### src/rtl/pc_sequencer_pkg.sv
// Shared constants for the next-PC sequencer: FSM state codes and default vectors.
package pc_seq_pkg;

   localparam logic [1:0] ST_RUN  = 2'd0;
   localparam logic [1:0] ST_TRAP = 2'd1;
   localparam logic [1:0] ST_HALT = 2'd2;

   localparam logic [31:0] DEF_RESET_VEC = 32'h0000_0000;
   localparam logic [31:0] DEF_TRAP_VEC  = 32'h0000_0080;
   localparam logic [31:0] DEF_STEP      = 32'h0000_0004;

endpackage

### src/rtl/pc_sequencer.sv
// Next-PC controller: picks the PC the register loads next from stall/jump/branch/trap/halt
// requests, and keeps the exception PC, pending-interrupt latch and run/trap/halt state.
module pc_sequencer
   import pc_seq_pkg::*;
#(
   parameter int            WL        = 32,
   parameter logic [WL-1:0] STEP      = WL'(DEF_STEP),
   parameter logic [WL-1:0] RESET_VEC = WL'(DEF_RESET_VEC),
   parameter logic [WL-1:0] TRAP_VEC  = WL'(DEF_TRAP_VEC)
) (
   input  logic          CLK,
   input  logic          RST,
   input  logic [WL-1:0] PC,
   input  logic          stall,
   input  logic          jump,
   input  logic [WL-1:0] jump_target,
   input  logic          branch_taken,
   input  logic [WL-1:0] branch_target,
   input  logic          irq,
   input  logic          eret,
   input  logic          halt_req,
   output logic [WL-1:0] nextPC,
   output logic [WL-1:0] epc,
   output logic          irq_ack,
   output logic [1:0]    state
);

   logic [WL-1:0] seq, norm, trap_epc;
   logic [1:0]    nxt_state;
   logic          pend, take_trap, intr;

   assign seq  = PC + STEP;
   assign norm = jump ? jump_target : (branch_taken ? branch_target : seq);
   assign intr = irq | pend;

   always_comb begin
      nextPC    = norm;
      nxt_state = state;
      take_trap = 1'b0;
      trap_epc  = norm;
      case (state)
         ST_TRAP: begin
            if (stall) begin
               nextPC = PC;
            end else if (eret) begin
               nextPC    = epc;
               nxt_state = ST_RUN;
            end else if (halt_req) begin
               nextPC    = PC;
               nxt_state = ST_HALT;
            end
         end
         ST_HALT: begin
            // Halted core wakes only on interrupt; it resumes after the halted instruction.
            nextPC = PC;
            if (intr) begin
               nextPC    = TRAP_VEC;
               nxt_state = ST_TRAP;
               take_trap = 1'b1;
               trap_epc  = seq;
            end
         end
         default: begin
            // RUN, and the unused code 3 which falls back to RUN.
            nxt_state = ST_RUN;
            if (stall) begin
               nextPC = PC;
            end else if (intr) begin
               nextPC    = TRAP_VEC;
               nxt_state = ST_TRAP;
               take_trap = 1'b1;
            end else if (halt_req) begin
               nextPC    = PC;
               nxt_state = ST_HALT;
            end
         end
      endcase
      if (RST) begin
         nextPC = RESET_VEC;
      end
   end

   always_ff @(posedge CLK) begin
      if (RST) begin
         state   <= ST_RUN;
         epc     <= '0;
         pend    <= 1'b0;
         irq_ack <= 1'b0;
      end else begin
         state   <= nxt_state;
         irq_ack <= take_trap;
         if (take_trap) begin
            epc  <= trap_epc;
            pend <= 1'b0;
         end else begin
            pend <= pend | irq;
         end
      end
   end

endmodule

### config.mk
export PLATFORM = asap7
export DESIGN_NAME = pc_sequencer
export DESIGN_NICKNAME = d
export VERILOG_FILES = /design/src/rtl/pc_sequencer_pkg.sv /design/src/rtl/pc_sequencer.sv
export SDC_FILE = /design/constraint.sdc
export NUM_CORES = 1
export LEC_CHECK = 0
export BUFFER_PORTS_ARGS = -buffer_cell BUFx2_ASAP7_75t_R
export CORE_ASPECT_RATIO = 0.8
export CORE_MARGIN = 3
export CORE_UTILIZATION = 56
export CORNER = BC
export CTS_CLUSTER_DIAMETER = 50
export DETAILED_ROUTE_END_ITERATION = 6
export PLACE_DENSITY = 0.84
export SYNTH_ARGS = -nofsm -noshare
export SYNTH_HDL_FRONTEND = slang
export SYNTH_SLANG_ARGS = --single-unit
### constraint.sdc
# times in ps, capacitances in fF
create_clock -name CLK -period 310 [get_ports CLK]
set_input_delay 46.5 -clock CLK [delete_from_list [all_inputs] [get_ports CLK]]
set_output_delay 46.5 -clock CLK [all_outputs]
set_load 2 [all_outputs]
==> qor.csv, run 1 <==
metric,value,unit
power_density,7790,mW/mm²
grt_setup_unrepaired,false,
routed_wirelength,3140,µm
setup_viol,0,
critPathLaunchType,input port,
die-area,337,µm²
maxcap_violations,0,
placed_cells_incl_taps,987,
critPathRequiredTime,264,ps
synth.ff_latch_count,36,
fin_crit_period,304,ps
timing.hold.ws,18.8,ps
fp-row-count,39,
cp_top_family,simple AND/OR/NAND/NOR gates,
mean_syn_cell_area,0.111,µm²
cts_made_buffers,5,
num_io_pins,171,
irDropWorstVdd,0.00271,V
grt.overflow.total,0,
die_height,17.0,µm
clock-skew-final,2.81,ps
timing.critical_path.buf_inv,3,
timing.final.max_slew_violations,0,
global_route_wire_length_before_repair,4490,µm
start_util,58.9,%
synth.top_cells.by_area,"DFFHQNx1, AO21x1, AO32x1",
fin_nets,1020,
area_occupied_by_multi_input_gates,64.9,µm²
antenna_diode_count,0,
worstSkewPairLatency,45,ps
cts-htree-levels,2,
area_growth,16.1,%
min_setup_slack_post_route,5.54,ps
clk_root_buffer_cell,BUFx4,
grt_pass1_vias,7814,
port_buffers,170,
routed_via_density,9.09,
tightestPinTransition,98.4,ps
synth_area_leader_cell,DFFHQNx1,
post_cts.resized_instances,0,
synth_sequential_area_ratio,12.3,%
synth_nets,873,
status,"finished, final reports clean",
fin_cells,995,
synthesis_warnings,1,
synth_top_area_share,12.3,%
arrival,258,ps
syn-cell-area,85.1,µm²
synth_flop_cell,DFFHQNx1,
die_w,19.8,µm
totalNegativeSetupSlack,0,ps
hold_viol,0,
static_power_due_to_leakage,61.7,nW
critPathSlowestCell,AND4x2,
min_path_type,input port to flip-flop,
maxClockFrequency,3280,MHz
gp_congestion,0.628,
cp_cell_sequence,BUFx2 -> AND4x2 -> AND4x2 -> BUFx3 -> NAND3x1 -> OA211x2 -> AO22x1 -> AO32x1 -> BUFx2,
place_hpwl,2380,µm
clock_path_buffers,2,
number_of_different_library_cells_in_the_post_synthesis_netlist,45,
seqCellArea,10.5,µm²
yosysMostFrequentCell,INVx1,
grtUsageTotal,10.6,%
pin_count_of_the_biggest_net_entering_global_routing,61,
cp_peak_stage_delay,43,ps
initialDrtViolationCount,337,
cts.sink_count,36,
filler_cell_count,839,
synth_cells,769,
cts_tree,built,
drtPass1Iterations,4,
critical_path_class,input port to output pin,
synth.cells.most_frequent,"INVx1, AO21x1, BUFx2",
detailroute.via_count,9043,
antenna_violating_nets_left,0,
post-place-ws,9.67,ps
critPathCaptureType,output pin,
drive_above_1_share,46.3,%
max_transition_margin,69.2,%
cp_max_fo,15,
routedWlPerCell,3.15,µm
postCtsSetupBuffers,0,
drc,0,
post-route-period-util,98.2,%
clkTransAtPathRegs,20,ps
post-layout-total-power,0.769,mW
fp.coreArea,144,µm²
ctsHoldBuffers,0,
fraction_of_registers_with_async_set_or_reset_after_synthesis,0,%
## flip-flops by register name (all words and copies together), names as in the netlist
| signal | cells |
|---|---|
| irq_ack | 1 |
| epc | 32 |
| state | 2 |
| pend | 1 |
## layout make-up
class                      count  area share (%)
inverter                      66            2.94
sequential                    36            10.7
timing repair buffer         220            17.6
tap                           78            2.30
clock inverter                 1          0.0738
multi-input combinational    587            65.7
clock buffer                   7           0.753
## placed cells by master, fill, tap and decap left out, types with 4 or more instances in the layout
cell | Yosys | final
BUFx2 | 58 | 170
INVx1 | 66 | 65
AO21x1 | 60 | 60
OR3x1 | 47 | 47
AND2x2 | 46 | 46
NAND2x1 | 46 | 46
AO32x1 | 43 | 43
OA21x2 | 41 | 41
BUFx3 | 10 | 39
AND3x1 | 34 | 34
AO22x1 | 34 | 34
DFFHQNx1 | 36 | 34
OA211x2 | 32 | 32
AO221x1 | 25 | 25
NOR2x1 | 20 | 20
AOI21x1 | 20 | 20
OR2x2 | 19 | 19
AND4x1 | 17 | 17
AND5x1 | 17 | 17
XNOR2x2 | 15 | 15
BUFx6f | 5 | 10
AO31x2 | 9 | 9
AND4x2 | 8 | 8
OAI21x1 | 8 | 8
OAI22x1 | 6 | 6
AO211x2 | 6 | 6
OR4x1 | 5 | 5
OA22x2 | 5 | 5
XOR2x2 | 5 | 5
BUFx4 | 3 | 5
AOI211x1 | 4 | 4
## power breakdown
part	total [mW]	internal, mW	switching [mW]
clock	0.130	0.0560	0.0741
sequential	0.207	0.199	0.00801
combinational	0.432	0.208	0.224
## logic make-up (layout without fill, tap and decap cells)
kind of cell	count (synthesis)	count (layout)	share of synthesized area [%]
compound gates	299	299	42.9
flops	36	36	12.3
buf+inv	146	294	11.4
xor+xnor	20	20	3.77
fa+ha+maj	1	1	0.154
simple gates	267	267	29.5
## through the flow
| stage | utilization, % | cell area (µm²) |
|---|---|---|
| 2_1_floorplan | - | 85.1 |
| 3_3_place_gp | 67.8 | 97.9 |
| 3_5_place_dp | 67.8 | 97.9 |
| 4_1_cts | 68.4 | 98.7 |
| 5_1_grt | 68.4 | 98.8 |
| 6_report | 68.4 | 98.8 |
## path summary, 6_finish.rpt
path             from         end  slack (ps)  cells after the start
max reg2reg  state[0]     epc[14]          77                      6
min reg2reg   epc[17]     epc[17]          45                      1
min               irq        pend          19                      2
max             PC[9]  nextPC[31]           6                      9
## layer usage
metal / track usage, % / vias to the layer above / wire [µm]
M5: 3.86 / 4 / 183
M3: 18.3 / 1143 / 1270
M7: 0 / - / 0
M4: 6.74 / 118 / 753
M1: - / 3198 / -
M6: 0 / 0 / 6
M2: 23.2 / 4580 / 921
Note: power is estimated with default switching activity, not from simulation.
==> run 2: changes to the inputs <==
Settings changed: ABC_AREA set to 1, CORE_UTILIZATION 56 to 57.
==> run 2 against run 1 <==
Against the previous run:
- global-route usage down 1.0 points
- via count is essentially flat
- first-iteration DRC count is 54% lower
- largest cell class unchanged
- highest routed layer is now M5
==> qor.csv, run 2 <==
metric,value,unit
status,"finished, final reports clean",
wl_m2,924,µm
initialDrtViolationCount,155,
pin_count_of_the_biggest_net_entering_global_routing,36,
place_hpwl,2320,µm
cp_launch_point,PC[17],
irDropWorstVdd,0.00340,V
post-route-period-util,98.2,%
clock-skew-final,1.49,ps
cp_peak_stage_delay,20,ps
number_of_different_library_cells_in_the_post_synthesis_netlist,36,
synthesis_warnings,1,
setup_viol,0,
synth_sequential_area_ratio,11.0,%
area_occupied_by_multi_input_gates,72.3,µm²
clock_path_buffers,2,
synth_cells,918,
die-area,359,µm²
drc,0,
cts-htree-levels,2,
start_util,59.7,%
critPathSlowestCell,NAND2x1,
maxClockFrequency,3290,MHz
grt_pass1_vias,7882,
routed_wirelength,3000,µm
cts_made_buffers,5,
routedWlPerCell,2.60,µm
global_route_wire_length_before_repair,4380,µm
filler_cell_count,914,
fin_nets,1174,
synth.top_cells.by_area,"AOI21x1, DFFHQNx1, OAI21x1",
layout_commonest_cell,BUFx2,
fraction_of_registers_with_async_set_or_reset_after_synthesis,0,%
die_w,20.5,µm
largest_reg_flops,32,
power_density,9840,mW/mm²
placed_area,106,µm²
critical_path_class,input port to output pin,
hold_viol,0,
grt_setup_unrepaired,true,
syn-cell-area,95.3,µm²
critPathCaptureType,output pin,
ctsHoldBuffers,0,
synth_area_leader_cell,AOI21x1,
tightestPinTransition,120,ps
timing.final.max_slew_violations,0,
routed_via_density,7.84,
fin_util,68.8,%
grtUsageTotal,9.56,%
maxcap_violations,0,
cts_tree,built,
max_transition_margin,62.4,%
top_register,epc,
synth.ff_latch_count,36,
num_io_pins,171,
gp_congestion,0.584,
stdcell_area,110,µm²
port_buffers,170,
yosysMostFrequentCell,AOI21x1,
regToRegStartpoint,state[0],
m3_wirelength,1270,µm
grt.overflow.total,0,
final_cell_mix,"BUFx2, AOI21x1, INVx1",
drtPass1Iterations,4,
area_growth,15.2,%
largest_registers_ranked_by_flip_flop_count,"epc x32, state x2",
cts.sink_count,36,
timing.critical_path.buf_inv,2,
min_path_type,input port to flip-flop,
critPathRequiredTime,264,ps
fp-row-count,41,
fin_crit_period,304,ps
fp.coreArea,160,µm²
synth.cells.most_frequent,"AOI21x1, INVx1, NAND2x1",
mean_syn_cell_area,0.104,µm²
worstSkewPairLatency,42,ps
synth_nets,1022,
cp_top_family,simple AND/OR/NAND/NOR gates,
antenna_violating_nets_left,0,
drive_above_1_share,39.8,%
timing.hold.ws,27.2,ps
synth_flop_cell,DFFHQNx1,
detailroute.via_count,9037,
critPathLaunchType,input port,
post-place-ws,-1.30,ps
antenna_diode_count,0,
seqCellArea,10.5,µm²
post-layout-total-power,1.08,mW
route.m4.wl,651,µm
timing.hold.worst.start,RST,
clk_root_buffer_cell,BUFx4,
clkTransAtPathRegs,17,ps
cp_cell_sequence,BUFx2 -> NAND2x1 -> NOR2x1 -> NAND2x1 -> NOR2x1 -> NAND2x1 -> NOR2x1 -> NOR3x1 -> OAI21x1 -> AOI21x1 -> AOI21x1 -> OAI21x1 -> AOI21x1 -> BUFx2,
cp_max_fo,6,
die_height,17.6,µm
static_power_due_to_leakage,67.7,nW
min_setup_slack_post_route,5.61,ps
arrival,258,ps
synth_top_area_share,15.7,%
-- run 2: changes by cell type in the layout (fill, tap and decap cells not counted), moves of 22 or more --
cell and change:
AND2x2 +22, AO221x1 -24, AO22x1 -29, AOI21x1 +108, INVx1 +56, NAND2x1 +35, OA211x2 -27, OAI21x1 +70
OR3x1 -47
-- run 2: final timing paths --
kind	endpoint	slack, ps	cells after the start
worst max-delay path	nextPC[27]	6	14
worst min-delay path	state[0]	27	3
worst max register to register	epc[23]	66	7
worst min register to register	epc[5]	46	2
-- run 2: cells by family (layout without fill, tap and decap cells) --
family                    Yosys count  in the layout  share of synthesized area (%)
AOI/OAI and AO/OA                 388            388                           45.2
xor gates and xnor gates           16             16                           2.69
DFF                                36             36                           11.0
and+or+nand+nor                   270            270                           26.9
buffers and inverters             208            361                           14.3
-- run 2: through the flow --
| step | TNS (ps) | instances |
|---|---|---|
| finish | 0 | 1153 |
| CTS | 0 | 1138 |
| detailed placement | -1.30 | 1130 |
| global route | -0.281 | 1153 |
| global placement | 0 | 1130 |
| floorplan | 0 | 918 |
-- run 2: report_power, final --
part	switching (mW)	internal, mW
logic	0.425	0.294
clock network	0.0658	0.0547
registers	0.0109	0.230
-- run 2: worst reg2reg max path, stage by stage, from the launching register on --
cell and delay (ps):
DFFHQNx1 47, INVx2 23, NOR2x2 17, AND2x2 28, AO21x1 25, AND2x2 40
OA211x2 47, AO21x1 16
-- run 2: layout make-up --
class,instances,area share (%)
repair buffers,227,16.6
well taps,82,2.18
clock buffers,8,0.704
inverters,126,5.10
multi-input cells,674,65.8
flip-flops and latches,36,9.56
-- run 2: timing repair --
| item | CTS | global route |
|---|---|---|
| cloned | 0 | 0 |
| setup buffers | 0 | 15 |
| endpoints found under the setup margin | 1 | 18 |
| pin swaps | 2 | 31 |
| gates resized for setup | 0 | 35 |
-- run 2: per-layer routing --
layer	GRT usage, %	part of all wire (%)	up-vias
M2	21.3	31	4678
M5	2.88	5.0	0
M7	0	0	-
M3	17.1	42	871
M6	0	0	0
M1	-	-	3385
M4	5.47	22	103
==> run 3: changes to the inputs <==
Settings changed: CTS_BUF_LIST set to BUFx2_ASAP7_75t_R BUFx4_ASAP7_75t_R BUFx8_ASAP7_75t_R.
==> run 3 against run 2 <==
Against the previous run:
- global-route usage is essentially flat
- largest cell class unchanged
- critical endpoint unchanged
- final area grew 0.28%
- first-iteration DRC count shrank 5.2%
- largest power group unchanged
- clock power grew 6%
==> qor.csv, run 3 (same netlist as run 2, synthesis figures left out) <==
metric,value,unit
detailroute.via_count,9073,
global_route_wire_length_before_repair,4390,µm
switchingPower,0.503,mW
worstHoldPathCells,3,
critPathRequiredTime,264,ps
drive_above_1_share,39.9,%
sequentialPowerShare,22.1,%
largest_registers_ranked_by_flip_flop_count,"epc x32, state x2",
routed_wirelength,3010,µm
clk_root_buffer_cell,BUFx4,
critPathLaunchType,input port,
grt_setup_unrepaired,true,
routedWlPerCell,2.60,µm
fin_crit_period,304,ps
status,"finished, final reports clean",
area_growth,15.5,%
antenna_diode_count,0,
pwr-share-clk,11.7,%
die-area,359,µm²
routed_via_density,7.86,
grt.overflow.total,0,
cp_peak_stage_delay,21,ps
setup_viol,0,
power_density,9890,mW/mm²
final_cell_mix,"BUFx2, AOI21x1, INVx1",
timing.hold.worst.start,RST,
post-layout-total-power,1.09,mW
cts_made_buffers,5,
fin_nets,1176,
drc,0,
top_register,epc,
timing.final.max_slew_violations,0,
critical_path_class,input port to output pin,
gp_congestion,0.584,
hold_viol,0,
cp_max_fo,6,
die_w,20.5,µm
initialDrtViolationCount,147,
cts-htree-levels,2,
worst-r2r-setup-slack,66,ps
r2r_cells,7,
worstSkewPairLatency,42,ps
clock_path_buffers,2,
min_setup_slack_post_route,5.55,ps
post-place-ws,-1.30,ps
drtPass1Iterations,4,
grtUsageTotal,9.58,%
start_util,59.7,%
antenna_violating_nets_left,0,
min_to,state[0],
cp_cell_sequence,BUFx2 -> NAND2x1 -> NOR2x1 -> NAND2x1 -> NOR2x1 -> NAND2x1 -> NOR2x1 -> NOR3x1 -> OAI21x1 -> AOI21x1 -> AOI21x1 -> OAI21x1 -> AOI21x1 -> BUFx2,
irDropWorstVdd,0.00338,V
fin_util,69.0,%
layout_commonest_cell,BUFx2,
clkTransAtPathRegs,17,ps
worstReg2RegEnd,epc[13],
die_height,17.6,µm
regToRegStartpoint,state[0],
largest_reg_flops,32,
pin_count_of_the_biggest_net_entering_global_routing,36,
wl_m2,939,µm
totalNegativeSetupSlack,0,ps
min_path_type,input port to flip-flop,
tightestPinTransition,118,ps
maxClockFrequency,3280,MHz
post-route-period-util,98.2,%
critPathCaptureType,output pin,
static_power_due_to_leakage,68.0,nW
clock-skew-final,1.54,ps
port_buffers,170,
arrival,258,ps
m3_wirelength,1280,µm
num_io_pins,171,
critPathSlowestCell,NOR2x1,
grt_pass1_vias,7904,
place_hpwl,2320,µm
fp-row-count,41,
switching_share_of_power,46.2,%
route.m4.wl,635,µm
cts.sink_count,36,
power.combinational.fraction,66.2,%
maxcap_violations,0,
fp.coreArea,160,µm²
max_transition_margin,63.2,%
cell_internal_pwr,0.586,mW
cts_tree,built,
[run 3: cell count changes in the layout (fill, tap and decap cells not counted)]
cell	change
BUFx3	+2
BUFx2	-1
BUFx4f	-1
BUFx6f	+1
BUFx8	+1
[run 3: final cells by class]
cell class / instances / area [µm²]
tap: 82 / 2.39
multi-input combinational: 674 / 72.3
inverter: 126 / 5.60
fill: 909 / 49.5
timing repair buffer: 229 / 18.5
clock buffer: 8 / 0.831
sequential: 36 / 10.5
[run 3: worst max path at each step]
stage	from	to	slack, ps	cells past startpoint
3_5_place_dp	PC[4]	nextPC[18]	-1	13
3_3_place_gp	PC[4]	nextPC[18]	3	13
5_1_grt	PC[17]	nextPC[27]	-2	14
2_1_floorplan	PC[7]	nextPC[18]	39	12
6_report	PC[17]	nextPC[27]	6	14
4_1_cts	PC[4]	nextPC[18]	1	13
[run 3: critical path: cells and delay by family]
kind / cells / cell delay [ps]
AND/OR/NAND/NOR: 7 / 110
AO/OA/AOI/OAI: 5 / 58
buffers and inverters: 2 / 39
[run 3: metal layers]
layer,vias up,global-route usage [%],part of all wire (%)
M7,-,0,0
M1,3389,-,-
M6,0,0,0
M4,116,5.47,21
M5,2,2.88,5.1
M2,4645,21.5,31
M3,921,17.1,42
[run 3: per-stage QoR]
step	cells	hold WS [ps]	area [µm²]
4_1_cts	1138	26.3	107
2_1_floorplan	918	50.0	95.3
5_1_grt	1155	26.0	110
3_5_place_dp	1130	45.4	106
3_3_place_gp	1130	45.1	106
6_report	1155	27.3	110
[run 3: what timing repair did]
item,4_1_cts,5_1_grt
gates resized for setup,0,36
pin swaps,2,33
hold buffers,0,0
setup buffers,0,17
endpoints found under the setup margin,1,18
[run 3: power by group through the flow]
| stage | registers [mW] | logic (mW) | clock network (mW) |
|---|---|---|---|
| detailed placement | 0.248 | 0.702 | 0 |
| floorplan | 0.247 | 0.567 | 0 |
| global route | 0.242 | 0.750 | 0.132 |
| finish | 0.241 | 0.721 | 0.127 |
| global placement | 0.247 | 0.697 | 0 |
| CTS | 0.241 | 0.703 | 0.126 |
